--- src/rtl/mux16_scan_ctrl.sv ---
// mux16_scan_ctrl
//    Scan sequencer wrapped around an external 16-to-1 mux. A Start in IDLE
//    latches the channel mask. The block then steps the registered select S16
//    through each enabled channel in ascending order. At each channel it waits
//    SETTLE extra cycles and then samples the mux output f. When the last
//    enabled channel has been sampled, the assembled word is published on Q and
//    Done pulses for one cycle.
//
//    Parameter
//       SETTLE  extra wait cycles per channel before sampling f (0..7)
//    Ports
//       Clock   in   rising-edge clock
//       Resetn  in   asynchronous active-low reset
//       Start   in   scan request, accepted only in IDLE
//       Mask    in   [0:15] channel enables, latched on accept
//       f       in   mux output
//       S16     out  registered mux select
//       Q       out  [0:15] result word, Q[i] is f sampled while S16 == i
//       Busy    out  high in SCAN and DONE
//       Done    out  one-cycle pulse on the cycle Q is updated
//       Valid   out  Q holds a completed scan
//
//    state    | meaning
//    ---------+-------------------------------------------------------------
//    ST_IDLE  | waiting for Start; S16 parked at 0
//    ST_SCAN  | counting settle cycles / sampling f on the current channel
//    ST_DONE  | single cycle: Q just updated, Done and Busy high

module mux16_scan_ctrl #(
   parameter int unsigned SETTLE = 1
) (
   input  logic        Clock,
   input  logic        Resetn,
   input  logic        Start,
   input  logic [0:15] Mask,
   input  logic        f,
   output logic [3:0]  S16,
   output logic [0:15] Q,
   output logic        Busy,
   output logic        Done,
   output logic        Valid
);

   typedef enum logic [1:0] {
      ST_IDLE = 2'd0,
      ST_SCAN = 2'd1,
      ST_DONE = 2'd2
   } state_e;

   localparam logic [2:0] SETTLE_C = 3'(SETTLE);

   state_e      state_q, state_d;
   logic [0:15] mask_q,  mask_d;
   logic [0:15] cap_q,   cap_d;
   logic [0:15] q_q,     q_d;
   logic [2:0]  cnt_q,   cnt_d;
   logic [3:0]  sel_q,   sel_d;
   logic        valid_q, valid_d;

   // Lowest enabled channel of the incoming mask (used on accept).
   logic [3:0]  first_ch;
   // Lowest enabled channel of the latched mask strictly above the current select.
   logic [3:0]  next_ch;
   logic        next_found;

   always_comb begin
      first_ch = 4'd0;
      for (int i = 15; i >= 0; i--) begin
         if (Mask[i]) begin
            first_ch = 4'(i);
         end
      end
   end

   always_comb begin
      next_ch    = 4'd0;
      next_found = 1'b0;
      // Descending walk so the last hit is the lowest qualifying channel;
      // channels at or below the current select never qualify, so no wrap.
      for (int i = 15; i >= 0; i--) begin
         if (mask_q[i] && (i > int'(sel_q))) begin
            next_ch    = 4'(i);
            next_found = 1'b1;
         end
      end
   end

   always_comb begin
      state_d = state_q;
      mask_d  = mask_q;
      cap_d   = cap_q;
      q_d     = q_q;
      cnt_d   = cnt_q;
      sel_d   = sel_q;
      valid_d = valid_q;

      case (state_q)
         ST_IDLE: begin
            if (Start) begin
               mask_d  = Mask;
               cap_d   = '0;
               valid_d = 1'b0;
               if (|Mask) begin
                  sel_d   = first_ch;
                  cnt_d   = SETTLE_C;
                  state_d = ST_SCAN;
               end else begin
                  // Empty scan completes at once; Valid must read 1 in DONE.
                  q_d     = '0;
                  valid_d = 1'b1;
                  state_d = ST_DONE;
               end
            end
         end

         ST_SCAN: begin
            if (cnt_q != 3'd0) begin
               cnt_d = cnt_q - 3'd1;
            end else begin
               cap_d[sel_q] = f;
               if (next_found) begin
                  sel_d = next_ch;
                  cnt_d = SETTLE_C;
               end else begin
                  // Publish including the sample taken on this edge.
                  q_d     = cap_d;
                  valid_d = 1'b1;
                  state_d = ST_DONE;
               end
            end
         end

         ST_DONE: begin
            sel_d   = 4'd0;
            state_d = ST_IDLE;
         end

         default: begin
            sel_d   = 4'd0;
            state_d = ST_IDLE;
         end
      endcase
   end

   always_ff @(posedge Clock or negedge Resetn) begin
      if (!Resetn) begin
         state_q <= ST_IDLE;
         mask_q  <= '0;
         cap_q   <= '0;
         q_q     <= '0;
         cnt_q   <= '0;
         sel_q   <= '0;
         valid_q <= 1'b0;
      end else begin
         state_q <= state_d;
         mask_q  <= mask_d;
         cap_q   <= cap_d;
         q_q     <= q_d;
         cnt_q   <= cnt_d;
         sel_q   <= sel_d;
         valid_q <= valid_d;
      end
   end

   assign S16   = sel_q;
   assign Q     = q_q;
   assign Busy  = (state_q != ST_IDLE);
   assign Done  = (state_q == ST_DONE);
   assign Valid = valid_q;

endmodule

--- config.mk ---
export PLATFORM = ihp-sg13g2
export DESIGN_NAME = mux16_scan_ctrl
export DESIGN_NICKNAME = d
export VERILOG_FILES = /design/src/rtl/mux16_scan_ctrl.sv
export SDC_FILE = /design/constraint.sdc
export NUM_CORES = 1
export LEC_CHECK = 0
export BUFFER_PORTS_ARGS = -buffer_cell sg13g2_buf_2
export CAP_MARGIN = 10
export CORE_ASPECT_RATIO = 1.25
export CORE_MARGIN = 20
export CORE_UTILIZATION = 42
export CTS_CLUSTER_DIAMETER = 200
export DETAILED_ROUTE_END_ITERATION = 16
export HOLD_SLACK_MARGIN = 0.1
export PLACE_DENSITY = 0.63
export SETUP_SLACK_MARGIN = 0.15
export SLEW_MARGIN = 20
export SYNTH_ARGS = -nofsm -noshare
export SYNTH_HDL_FRONTEND = slang
export SYNTH_SLANG_ARGS = --single-unit
--- constraint.sdc ---
create_clock -name Clock -period 1.8 [get_ports Clock]
set_clock_uncertainty 0.2 [all_clocks]
set_input_delay 0.36 -clock Clock [delete_from_list [all_inputs] [get_ports Clock]]
set_output_delay 0.36 -clock Clock [all_outputs]
set_load 0.02 [all_outputs]
-- Word-level counts from Yosys, hierarchy flattened
Cells that the tools add are included.
W data, S select, Z words.
- register bits after elaboration: 57
- bits of input ports: 20
- output and inout port bits: 23
- logic and storage cells: 140
- $add $sub $neg: 1
- order comparisons: 17
- eq/ne operators: 9
- multiplexer cells: 77
- bitwise gates (word level): 1
- reduce and logical (&&, ||, !) cells: 28
- operators with widths (kind ; number):
    $mux W4 ; 35
    $mux W16 ; 6
    $pmux W16 S2 ; 2
    $gt A4 B4 Y1 const A ; 8
    $mux W1 ; 20
    $bwmux W16 ; 1
    $gt A3 B4 Y1 const A ; 4
    $logic_and A1 B1 Y1 ; 16
    $reduce_or A16 Y1 ; 1
    $mux W3 ; 4
    $ne A2 B2 Y1 const B ; 6
    $reduce_and A4 Y1 ; 3
    $gt A2 B4 Y1 const A ; 2
    $mux W2 ; 4
    $pmux W4 S2 ; 1
    $pmux W3 S2 ; 1
    $reduce_and A3 Y1 ; 2
    $ge A5 B5 Y1 const B ; 1
    $lt A5 B1 Y1 const B ; 1
    $not A4 Y5 ; 1
    $reduce_and A5 Y1 ; 1
    $demux W1 S4 ; 1
    $gt A1 B4 Y1 const A ; 1
    $pmux W2 S2 ; 1
    other kinds (9) ; 10

-- Longest topological paths before layout
Gate-level depths: netlist of run 1.
- depth after elaboration: 20
- depth in mapped cells: 9
- depth with buffers taken out: 6

-- Least setup slack after synthesis of run 1
Ideal clock, no wire load.
- path type: reg-to-reg
- start point: register sel_q[1] (netlist: S16[1])
- end point: register q_q (netlist bit Q[10])
- library setup time: 0.131 ns
- arrival: 1.311 ns
- required time: 1.469 ns
- path slack: 0.159 ns
- stages on the path, launching flop included: 9
- buffers on the path: 2
- clock period less this slack: 1.641 ns
- path through: dfrbpq_1 buf_8 nand3_1 o21ai_1 nand3_1 nor4_2 buf_8 nand3_1 o21ai_1
- longest elaborated chain between the ends: 19
- elaborated cells between the ends (all ways): 57
- classes of those cells: 17 x order compare; 1 x eq/ne; 21 x mux; 1 x bitwise; 17 x reduce/logical
- RTL lines (element ; line ; source):
    from (decl) ; 57 ; logic [3:0] sel_q, sel_d;
    from (signal assigned) ; 160 ; sel_q <= sel_d;
    $gt A4 B4 Y1 ; 81 ; if (mask_q[i] && (i > int'(sel_q))) begin
    $logic_and A1 B1 Y1 ; 81 ;
    $mux W1 (15 in series) ; 81 ;
    $ne A2 B2 Y1 (no line) ; - ;
    $reduce_and A5 Y1 (no line) ; - ;
    to (signal assigned) ; 158 ; q_q <= q_d;
    to (decl) ; 55 ; logic [0:15] q_q, q_d;
Several ways; a longest one is shown, not always the timed one. The select of a mux whose other input is x is not followed.
A chain may end at the register's enable or synchronous reset.

-- Final worst setup path of run 1
- start point: register sel_q[1] (netlist: S16[1])
- end point: register q_q (netlist bit Q[15])
Same word-level chain as after synthesis.

==> key figures, run 1 <==
Placement
  • PortBufs: between 40 and 50
  • Routability cong.: 0.537
  • DP Wirelength: 9350 µm

Floorplan
  • Tapcells: 0
  • Rows: 34
  • IO Count: 43
  • Initial Utilization: 44.3%
  • Die height: 175 µm
  • Core ar.: approximately 0.014 mm²
  • Die area: 0.0259 mm²
  • Die Span X: 148 µm

Route
  • Mean routed wirelength per cell: 23.7 µm
  • Total length of routed wires: 12300 µm
  • Metal2 WL: 6700 µm
  • Vias per inst: 6.05
  • Vias after detailed routing: 3133
  • Metal3 wire length: 5070 µm
  • Post-route ant nets: 0
  • Routed wl Metal4: 491 µm
  • Post-route DRC violation count: 0
  • DR iter-0 viols: 142
  • First drt pass iteration count: 4

Pwr
  • Worst VDD drop: 5.97 mV
  • Sw frac: 30.4%
  • Power share of the sequential group: 44.2%
  • Pwr per Cell Area: 714 mW/mm²
  • P_sw: 1640 µW
  • Clk pwr share: roughly a fifth
  • Logic pwr share: a little over a third
  • Leakage Power: 0.432 µW
  • P_int: 3760 µW

Timing
  • Fin. max-slew vios: 0
  • Tightest Pin Transition: 0.295 ns
  • Hold slack: 0.0938 ns
  • Relative slew slack: 88.2%
  • Crit share post-route: 89.2%
  • TNS Setup: 0 ns
  • Final setup vio count: 0
  • RSZ-0062 raised after global routing: false
  • Crit path time final: 1.61 ns
  • Number of max-fanout violations in the final report: 1
  • Peak Freq: between 600 and 700 MHz
  • Final Hold Fails: 0

GRT
  • Total track usage: 6.57%
  • Initial antenna violation count: 0
  • First-pass GRT wire length: 19200 µm
  • Largest net degree at the start of global routing: 17
  • Vias in the first global route: 3138
  • Gr ovfl total: 0

Critical path
  • Most frequent CP cell: buf_2
  • Crit path cell chain: buf_2 > nand2_1 > a22oi_1 > a21oi_2 > nor4_2 > buf_2 > buf_2 > nand3_1 > o21ai_1
  • Critical Path RT: around 1.8 ns
  • Crit end category: flip-flop
  • Crit-path max FO: 8
  • CP Data Arrival Time: between 1.5 and 2 ns
  • Type of the worst setup path: flip-flop to flip-flop
  • CP peak stage delay: 0.22 ns
  • Startpoint types: flip-flop
  • CP max stage cell: dfrbpq_2

Yosys
  • Cell Area, Synth: 0.00612 mm²
  • Synth Register Bits: 57
  • Yosys Warn Count: 1
  • Mean post-synth cell area: 15.5 µm²
  • Seq/Total Area, Yosys: 45.6%
  • Syn_nets: 416
  • Synth Instances: 396
  • Netlist cell types: 28

Clocking
  • CTS buffer count: 17
  • H-tree levels: 4
  • Clock-pin slew on the worst setup and hold paths: 0.03 ns
  • Clock buffer depth: 2
  • Clock root buffer: buf_4
  • # clock sinks: 57
  • CTS tree: done
  • Worst skew pair latency: 0.33 ns

Run
  • Max Cap Viol: 0

Cells and area
  • N_diodes: 0
  • Nets: 533
  • P&R area growth vs syn: 23.7%
  • Share of layout cells above drive strength 1: between 10% and 20%

Status
  • Status: finished with violations
  • Failing checks: max-fanout violations

Min path
  • Worst min path class: flip-flop to flip-flop
logic make-up (layout without fill, tap and decap cells):
| logic type | Yosys count | in the layout | synth area share [%] |
|---|---|---|---|
| AO/OA/AOI/OAI | 115 | 115 | 18.6 |
| buffers and inverters | 62 | 184 | 7.68 |
| flip-flops | 57 | 57 | 45.6 |
| multiplexers | 30 | 30 | 8.89 |
| AND/OR/NAND/NOR | 132 | 132 | 19.2 |
power by group through the flow:
stage	Clock [µW]	Combinational (µW)	Sequential, µW
after floorplan	0	1390	2350
after global placement	0	1780	2390
after detailed placement	0	1800	2400
after CTS	1070	1890	2380
after global routing	1120	2160	2420
final	1050	1970	2390
worst max-delay path, delay by kind of cell, from the launching register on:
kind / cells / cell delay [ns]
AO/OA/AOI/OAI: 3 / 0.36
flip-flops: 1 / 0.22
AND/OR/NAND/NOR: 3 / 0.33
buffers and inverters: 3 / 0.38
path summary, 6_finish.rpt:
| path | startpoint | to | slack [ns] | cells past startpoint |
|---|---|---|---|---|
| max in group asynchronous | Resetn | cap_q[0] | 0.89 | 3 |
| setup reg to reg | S16[1] | Q[15] | 0.19 | 9 |
| setup / recovery | S16[1] | Q[15] | 0.19 | 9 |
| hold reg to reg | Q[13] | Q[13] | 0.09 | 2 |
| min in group asynchronous | Resetn | cnt_q[2] | 0.18 | 2 |
| hold / removal | Q[13] | Q[13] | 0.09 | 2 |
layout make-up:
type                       count  area, µm²
fill                         811       6250
multi-input combinational    277       2880
sequential                    57       2800
timing repair buffer         120       1240
clock buffer                  17        392
inverter                      40        218
clock inverter                 7       38.1
placed cells by master (no fill, tap or decap):
cell,synthesis,routed
o21ai_1,65,65
dfrbpq_1,57,53
buf_2,2,50
inv_1,40,47
buf_1,14,42
nand2_1,33,33
mux2_1,30,30
dlygate4sd3_1,0,22
nand3_1,20,20
buf_8,5,20
a21oi_1,21,18
nor2_1,16,16
a22oi_1,14,14
and2_1,11,11
nor2b_1,10,10
nand2b_1,10,10
or2_1,8,8
a21o_1,8,8
nor3_1,7,7
nor4_1,7,6
a221oi_1,6,6
dfrbpq_2,0,4
a21oi_2,1,4
nor4_2,2,3
and3_1,3,3
buf_4,1,3
or4_1,2,2
nor2_2,1,1
nand3b_1,1,1
or3_1,1,1
synth_stat cells, drive strengths merged:
library cell	instances	share of area [%]
a21o	8	1.7
a21oi	22	3.4
a221oi	6	1.4
a22oi	14	2.5
and2	11	1.6
and3	3	0.62
buf	22	4.1
dfrbpq	57	46
inv	40	3.6
mux2	30	8.9
nand2	33	3.9
nand2b	10	1.5
nand3	20	3.0
nand3b	1	0.21
nor2	17	2.1
nor2b	10	1.5
nor3	7	1.0
nor4	9	2.0
o21ai	65	9.6
or2	8	1.2
or3	1	0.21
or4	2	0.47
layer usage:
layer	track usage, %	part of all wire, %	vias to the layer above
Metal4	0	4.0	0
Metal1	-	-	1658
Metal3	9.78	41	70
Metal2	17.4	55	1405
Metal5	0	0	-
flip-flops by register name, summed over array words and instances, names as in the netlist:
| register | count |
|---|---|
| state_q | 2 |
| mask_q | 15 |
| Q | 16 |
| S16 | 4 |
| cnt_q | 3 |
| Valid | 1 |
| cap_q | 16 |
what timing repair did:
item	CTS	global route
setup buffers	2	5
pin swaps	3	5
resized for setup	7	10
hold buffers	22	0
hold endpoints to repair	22	0
endpoints found under the setup margin	23	23
stage by stage:
| stage | cells | setup slack, ns | total power (µW) | area, µm² | util (%) |
|---|---|---|---|---|---|
| 2_1_floorplan | 396 | 0.159 | 3740 | 6120 | - |
| 3_3_place_gp | 465 | 0.0786 | 4180 | 6640 | 48.0 |
| 3_5_place_dp | 465 | 0.0615 | 4200 | 6640 | 48.0 |
| 4_1_cts | 513 | 0.149 | 5340 | 7490 | 54.2 |
| 5_1_grt | 518 | 0.137 | 5710 | 7570 | 54.8 |
| 6_report | 518 | 0.194 | 5410 | 7570 | 54.8 |
Power figures use the tool's default switching activity.
==> run 2, diff against run 1 <==
--- a/config.mk
+++ b/config.mk
@@ -5,6 +5,7 @@
 export SDC_FILE = /design/constraint.sdc
 export NUM_CORES = 1
 export LEC_CHECK = 0
+export ABC_AREA = 1
 export BUFFER_PORTS_ARGS = -buffer_cell sg13g2_buf_2
 export CAP_MARGIN = 10
 export CORE_ASPECT_RATIO = 1.25
@@ -13,7 +14,7 @@
 export CTS_CLUSTER_DIAMETER = 200
 export DETAILED_ROUTE_END_ITERATION = 16
 export HOLD_SLACK_MARGIN = 0.1
-export PLACE_DENSITY = 0.63
+export PLACE_DENSITY = 0.64
 export SETUP_SLACK_MARGIN = 0.15
 export SLEW_MARGIN = 20
 export SYNTH_ARGS = -nofsm -noshare
==> key figures, run 2 <==
Critical path
  • Reg-to-Reg End: Q[0]
  • Crit path max-delay family: simple AND/OR/NAND/NOR gates
  • Critical R2R Launch: S16[2]
  • CP Data Arrival Time: 1.91 ns
  • Cells on worst reg2reg path: 17
  • Critical Path RT: 1.82 ns
  • Crit-path max FO: 8
  • Type of the worst setup path: flip-flop to flip-flop
  • Crit end category: flip-flop
  • Crit path cell chain: buf_8 > inv_4 > nor2_2 > inv_2 > nor2_2 > o21ai_1 > and2_2 > nand2_2 > nor3_2 > inv_2 > o21ai_1 > nand2_2 > inv_2 > nand2_2 > buf_8 > buf_1 > mux2_1
  • Startpoint types: flip-flop
  • CP peak stage delay: 0.21 ns
  • CP Buf/Inv Count: 7
  • Reg2Reg Setup Slack: -0.09 ns
  • CP max stage cell: dfrbpq_2

Clocking
  • CTS tree: done
  • Clock-pin slew on the worst setup and hold paths: around 0.03 ns
  • H-tree levels: 4
  • Clock root buffer: buf_4
  • Clock buffer depth: 2
  • Worst skew pair latency: 0.33 ns
  • # clock sinks: 57
  • CTS buffer count: 17

Route
  • Routed wl Metal4: 430 µm
  • Total length of routed wires: 12200 µm
  • Metal3 wire length: 4540 µm
  • Post-route DRC violation count: 0
  • First drt pass iteration count: 4
  • Metal2 WL: 7260 µm
  • DR iter-0 viols: 164
  • Vias after detailed routing: 3206
  • Post-route ant nets: 0
  • Mean routed wirelength per cell: 20.9 µm
  • Vias per inst: 5.48

Yosys
  • Syn_nets: 395
  • Synth Instances: 375
  • Synth Register Bits: 57
  • Synth area leaders: dfrbpq_1, nand2_1, o21ai_1
  • Count leader, synth: nand2_1
  • Top cells by count, synth: nand2_1, dfrbpq_1, o21ai_1
  • Synth top area share: 50.8%
  • Netlist cell types: 24
  • Cell Area, Synth: 0.00550 mm²
  • Yosys Warn Count: 1
  • Leading area contributor after synthesis: dfrbpq_1
  • Mean post-synth cell area: between 10 and 15 µm²
  • Ys flop type: dfrbpq_1
  • Seq/Total Area, Yosys: 50.8%

Pwr
  • Clk pwr share: 17.6%
  • P_sw: 1950 µW
  • Worst VDD drop: 10.7 mV
  • Total power: 6310 µW
  • Sw frac: 31.0%
  • Pwr per Cell Area: approximately 800 mW/mm²
  • Logic pwr share: 40.9%
  • P_int: about 4400 µW
  • Power share of the sequential group: 41.5%
  • Leakage Power: 0.353 µW

Timing
  • Final setup vio count: 21
  • Crit path time final: roughly 1.9 ns
  • Tightest Pin Transition: 0.236 ns
  • Final setup margin: -0.0910 ns
  • Number of max-fanout violations in the final report: 1
  • RSZ-0062 raised after global routing: true
  • Fin. max-slew vios: 0
  • Relative slew slack: 90.6%
  • Final Hold Fails: 0
  • TNS Setup: -1.08 ns
  • Crit share post-route: 105%
  • Peak Freq: 529 MHz

Floorplan
  • Initial Utilization: 43.3%
  • Core ar.: 0.0127 mm²
  • Die area: around 0.024 mm²
  • Die Span X: ~140 µm
  • IO Count: 43
  • Tapcells: 0
  • Die height: 168 µm
  • Rows: 33

Min path
  • Worst min path class: flip-flop to flip-flop
  • Launch point of the worst hold path: Q[9]
  • Hold path endpoint: Q[9]
  • Hold path depth: 2

Cells and area
  • P&R area growth vs syn: 42.7%
  • N_diodes: 0
  • Fillers: 692
  • Share of layout cells above drive strength 1: between 20% and 30%
  • Final cell count without fillers: 585
  • Nets: 593
  • Most frequent cells in the layout: buf_1, nand2_1, buf_2, dfrbpq_1
  • Finished Core Util: 61.8%
  • Most common cell after layout, fill and taps aside: buf_1

Placement
  • Placed cell count: 478
  • PortBufs: 42
  • DP Wirelength: ~8600 µm
  • Routability cong.: 0.502

GRT
  • Initial antenna violation count: 0
  • Largest net degree at the start of global routing: 17
  • Total track usage: 7.10%
  • First-pass GRT wire length: 18900 µm
  • Vias in the first global route: just over 3000
  • Gr ovfl total: 0

Status
  • Failing checks: max-fanout violations, negative setup slack
  • Status: finished with violations

Run
  • Max Cap Viol: 0
[run 2: cell types whose count changed after synthesis, sizes merged, moves of 7 or more]
| cell | before | now |
|---|---|---|
| a22oi | 14 | 1 |
| and2 | 11 | 2 |
| o21ai | 65 | 45 |
| nand2 | 33 | 71 |
| nand2b | 10 | 3 |
| buf | 22 | 12 |
| mux2 | 30 | 9 |
| nor2 | 17 | 41 |
| a21oi | 22 | 42 |
| or2 | 8 | 0 |
[run 2: stage by stage]
stage	hold slack, ns	cell area, µm²	setup slack, ns
2_1_floorplan	0.0490	5520	0.149
3_3_place_gp	0.0648	6360	0.00680
3_5_place_dp	0.0654	6370	-0.0193
4_1_cts	0.100	7580	0.0404
5_1_grt	0.115	7850	-0.201
6_report	0.0917	7850	-0.0910
[run 2: layout make-up]
type,instances,area (µm²),area share (%)
repair buffers,191,1910,24.3
flip-flops and latches,57,2800,35.7
clock buffers,24,443,5.64
multi-input cells,261,2400,30.6
inverters,45,261,3.33
clock inverters,7,38.1,0.486
[run 2: logic make-up after synthesis]
group | share of synthesized area (%)
AND/OR/NAND/NOR | 24.6
AO/OA/AOI/OAI | 15.0
flip-flops | 50.8
buffers and inverters | 6.63
multiplexers | 2.97
[run 2: how the worst max path moves through the flow]
stage          startpoint    end  slack [ns]  cells past startpoint
2_1_floorplan      S16[2]   Q[8]        0.15                     16
3_3_place_gp     Mask[15]   Q[7]       0.007                     11
3_5_place_dp     Mask[15]  Q[10]       -0.02                     12
4_1_cts            S16[2]   Q[8]        0.04                     17
5_1_grt            S16[2]   Q[0]       -0.20                     17
6_report           S16[2]   Q[0]       -0.09                     17
[run 2: worst register-to-register path: cells and delay by family, from the launching register on]
kind | cells | stage delay (ns)
multiplexers | 1 | 0.13
AO/OA/AOI/OAI | 2 | 0.25
flip-flops | 1 | 0.21
buffers and inverters | 7 | 0.42
AND/OR/NAND/NOR | 7 | 0.60
[run 2: what timing repair did]
| action | CTS | global route |
|---|---|---|
| endpoints found under the hold margin | 25 | 1 |
| hold buffers | 30 | 1 |
| resized for setup | 5 | 30 |
| setup endpoints to repair | 26 | 38 |
| setup buffers | 29 | 16 |
| pin swaps | 8 | 9 |
[run 2: power by group through the flow]
stage | sequential, µW | combinational, µW | clock (µW)
5_1_grt | 2670 | 2830 | 1190
3_5_place_dp | 2650 | 1940 | 0
2_1_floorplan | 2660 | 1240 | 0
3_3_place_gp | 2650 | 1900 | 0
4_1_cts | 2620 | 2290 | 1130
6_report | 2620 | 2580 | 1110
[run 2: per-layer routing]
layer / track usage, % / part of all wire (%)
Metal2: 19.6 / 59
Metal3: 9.87 / 37
Metal4: 0 / 3.5
Metal5: 0 / 0.13
==> run 3, diff against run 2 <==
--- a/config.mk
+++ b/config.mk
@@ -6,15 +6,15 @@
 export NUM_CORES = 1
 export LEC_CHECK = 0
 export ABC_AREA = 1
-export BUFFER_PORTS_ARGS = -buffer_cell sg13g2_buf_2
 export CAP_MARGIN = 10
 export CORE_ASPECT_RATIO = 1.25
 export CORE_MARGIN = 20
-export CORE_UTILIZATION = 42
+export CORE_UTILIZATION = 30
 export CTS_CLUSTER_DIAMETER = 200
 export DETAILED_ROUTE_END_ITERATION = 16
+export DONT_BUFFER_PORTS = 1
 export HOLD_SLACK_MARGIN = 0.1
-export PLACE_DENSITY = 0.64
+export PLACE_DENSITY = 0.47
 export SETUP_SLACK_MARGIN = 0.15
 export SLEW_MARGIN = 20
 export SYNTH_ARGS = -nofsm -noshare
==> key figures, run 3 (synthesis gave the netlist of run 2 again) <==
Status
  • Status: finished with violations
  • Failing checks: max-fanout violations, negative setup slack

Critical path
  • Type of the worst setup path: flip-flop to flip-flop
  • Critical Path RT: 1.77 ns
  • Critical R2R Launch: S16[3]
  • Crit end category: flip-flop
  • Crit path cell chain: inv_2 > nor2_2 > inv_2 > nor2_2 > buf_1 > buf_1 > buf_1 > buf_1 > buf_1 > buf_2 > buf_1 > buf_1 > buf_1 > buf_1 > buf_2 > buf_2 > a21oi_2 > o21ai_1 > a21oi_1
  • CP peak stage delay: 0.21 ns
  • Crit-path max FO: 6
  • CP max stage cell: dfrbpq_2
  • Most frequent CP cell: buf_1
  • CP Data Arrival Time: 1.78 ns
  • Setup crit start: S16[3]
  • CP Buf/Inv Count: 14
  • Startpoint types: flip-flop
  • Crit path max-delay family: buffers and inverters

GRT
  • Initial antenna violation count: 0
  • Vias in the first global route: 2968
  • Largest net degree at the start of global routing: just under 60
  • First-pass GRT wire length: between 15000 and 20000 µm
  • Total track usage: 5.63%
  • Gr ovfl total: 0

Timing
  • Relative slew slack: 89.4%
  • Peak Freq: 554 MHz
  • Crit share post-route: 100%
  • Final setup margin: -0.00578 ns
  • Fin. max-slew vios: 0
  • RSZ-0062 raised after global routing: true
  • Crit path time final: between 1.5 and 2 ns
  • Final Hold Fails: 0
  • Final setup vio count: 2
  • Number of max-fanout violations in the final report: 2
  • Tightest Pin Transition: 0.265 ns

Pwr
  • Sw frac: 29.2%
  • Clk pwr share: between 20% and 30%
  • Worst VDD drop: approximately 12 mV
  • P_sw: about 2000 µW
  • Pwr per Cell Area: 884 mW/mm²
  • Leakage Power: ~0.67 µW
  • P_int: 4930 µW
  • Logic pwr share: 34.2%
  • Power share of the sequential group: 38.6%

Cells and area
  • Most common cell after layout, fill and taps aside: buf_1
  • Finished Core Util: 44.4%
  • Share of layout cells above drive strength 1: 14.4%
  • Final instance area: ~0.008 mm²
  • N_diodes: 0
  • P&R area growth vs syn: 43.3%
  • Nets: 557
  • Most frequent cells in the layout: buf_1, nand2_1, dfrbpq_1, o21ai_1, inv_1
  • Fillers: 1092

Route
  • Vias per inst: 5.47
  • DR iter-0 viols: 131
  • Metal2 WL: 7270 µm
  • Post-route ant nets: 0
  • Mean routed wirelength per cell: 23.0 µm
  • Post-route DRC violation count: 0
  • Top Layer Used: Metal4
  • Total length of routed wires: 12700 µm
  • Vias after detailed routing: roughly 3000
  • Routed wl Metal4: just over 300 µm
  • Metal3 wire length: 5090 µm
  • First drt pass iteration count: 4

Clocking
  • Clock root buffer: buf_8
  • Worst skew pair latency: 0.30 ns
  • Clock buffer depth: 2
  • H-tree levels: 4
  • CTS tree: done
  • Clock-pin slew on the worst setup and hold paths: around 0.03 ns
  • # clock sinks: 57
  • CTS buffer count: 17

Floorplan
  • Tapcells: 0
  • Rows: 39
  • Die area: between 0.03 and 0.04 mm²
  • Initial Utilization: a little under a third
  • IO Count: between 40 and 50
  • Die height: 191 µm
  • Core ar.: around 0.018 mm²
  • Die Span X: 161 µm

Placement
  • Setup WS pre-CTS: -0.0531 ns
  • Routability cong.: slightly below 0.5
  • PortBufs: 0
  • Cell Area, Placed: about 0.0060 mm²
  • DP Wirelength: 8960 µm

Min path
  • Worst min path class: input pin to flip-flop
  • Launch point of the worst hold path: Start

Run
  • Max Cap Viol: 0
## run 3: changes by cell type in the layout (fill, tap and decap cells not counted), sizes merged
cell | before | now
dlygate4sd3 | 31 | 24
buf | 184 | 156
## run 3: timing repair
action	4_1_cts	5_1_grt
cloned	0	0
endpoints found under the hold margin	76	58
endpoints found under the setup margin	26	40
setup buffers	38	15
hold buffers	22	3
gates resized for setup	14	24
pin swaps	11	14
## run 3: per-stage QoR
| stage | power (µW) | hold WS [ns] | std cells | TNS (ns) |
|---|---|---|---|---|
| 3_5_place_dp | 4550 | 0.0658 | 440 | -0.449 |
| 5_1_grt | 7380 | 0.115 | 550 | -1.19 |
| 4_1_cts | 6780 | 0.00410 | 532 | 0 |
| 3_3_place_gp | 4530 | 0.0692 | 440 | -0.119 |
| 6_report | 6970 | 0.0914 | 550 | -0.00946 |
| 2_1_floorplan | 3900 | 0.0490 | 375 | 0 |
## run 3: tightest hold or removal path, stage by stage
cell and delay, ns:
nand2_2 0.06, nand2_1 0.06, o21ai_1 0.03
## run 3: power groups by stage
stage / clock (µW) / sequential (µW) / combinational, µW
5_1_grt: 1990 / 2740 / 2660
2_1_floorplan: 0 / 2660 / 1240
4_1_cts: 1940 / 2700 / 2150
6_report: 1900 / 2690 / 2380
3_3_place_gp: 0 / 2710 / 1820
3_5_place_dp: 0 / 2710 / 1830
## run 3: final timing paths
path	end	slack, ns	cells after the start
setup / recovery	cap_q[9]	-0.006	19
hold / removal	mask_q[5]	0.09	3
setup reg to reg	cap_q[9]	-0.006	19
hold reg to reg	mask_q[15]	0.10	2
max in group asynchronous	cnt_q[0]	0.70	2
min in group asynchronous	S16[0]	0.50	1
## run 3: metal layers
metal	track usage (%)	vias up
Metal3	8.10	44
Metal5	0	-
Metal4	0	0
Metal1	-	1628
Metal2	15.3	1336
## run 3: layout make-up
type | instances | area, µm² | share of cell area [%]
Clock buffer | 25 | 807 | 10.2
Clock inverter | 7 | 38.1 | 0.483
Inverter | 45 | 265 | 3.36
Multi-Input combinational cell | 261 | 2430 | 30.8
Sequential cell | 57 | 2800 | 35.5
Timing Repair Buffer | 155 | 1550 | 19.6
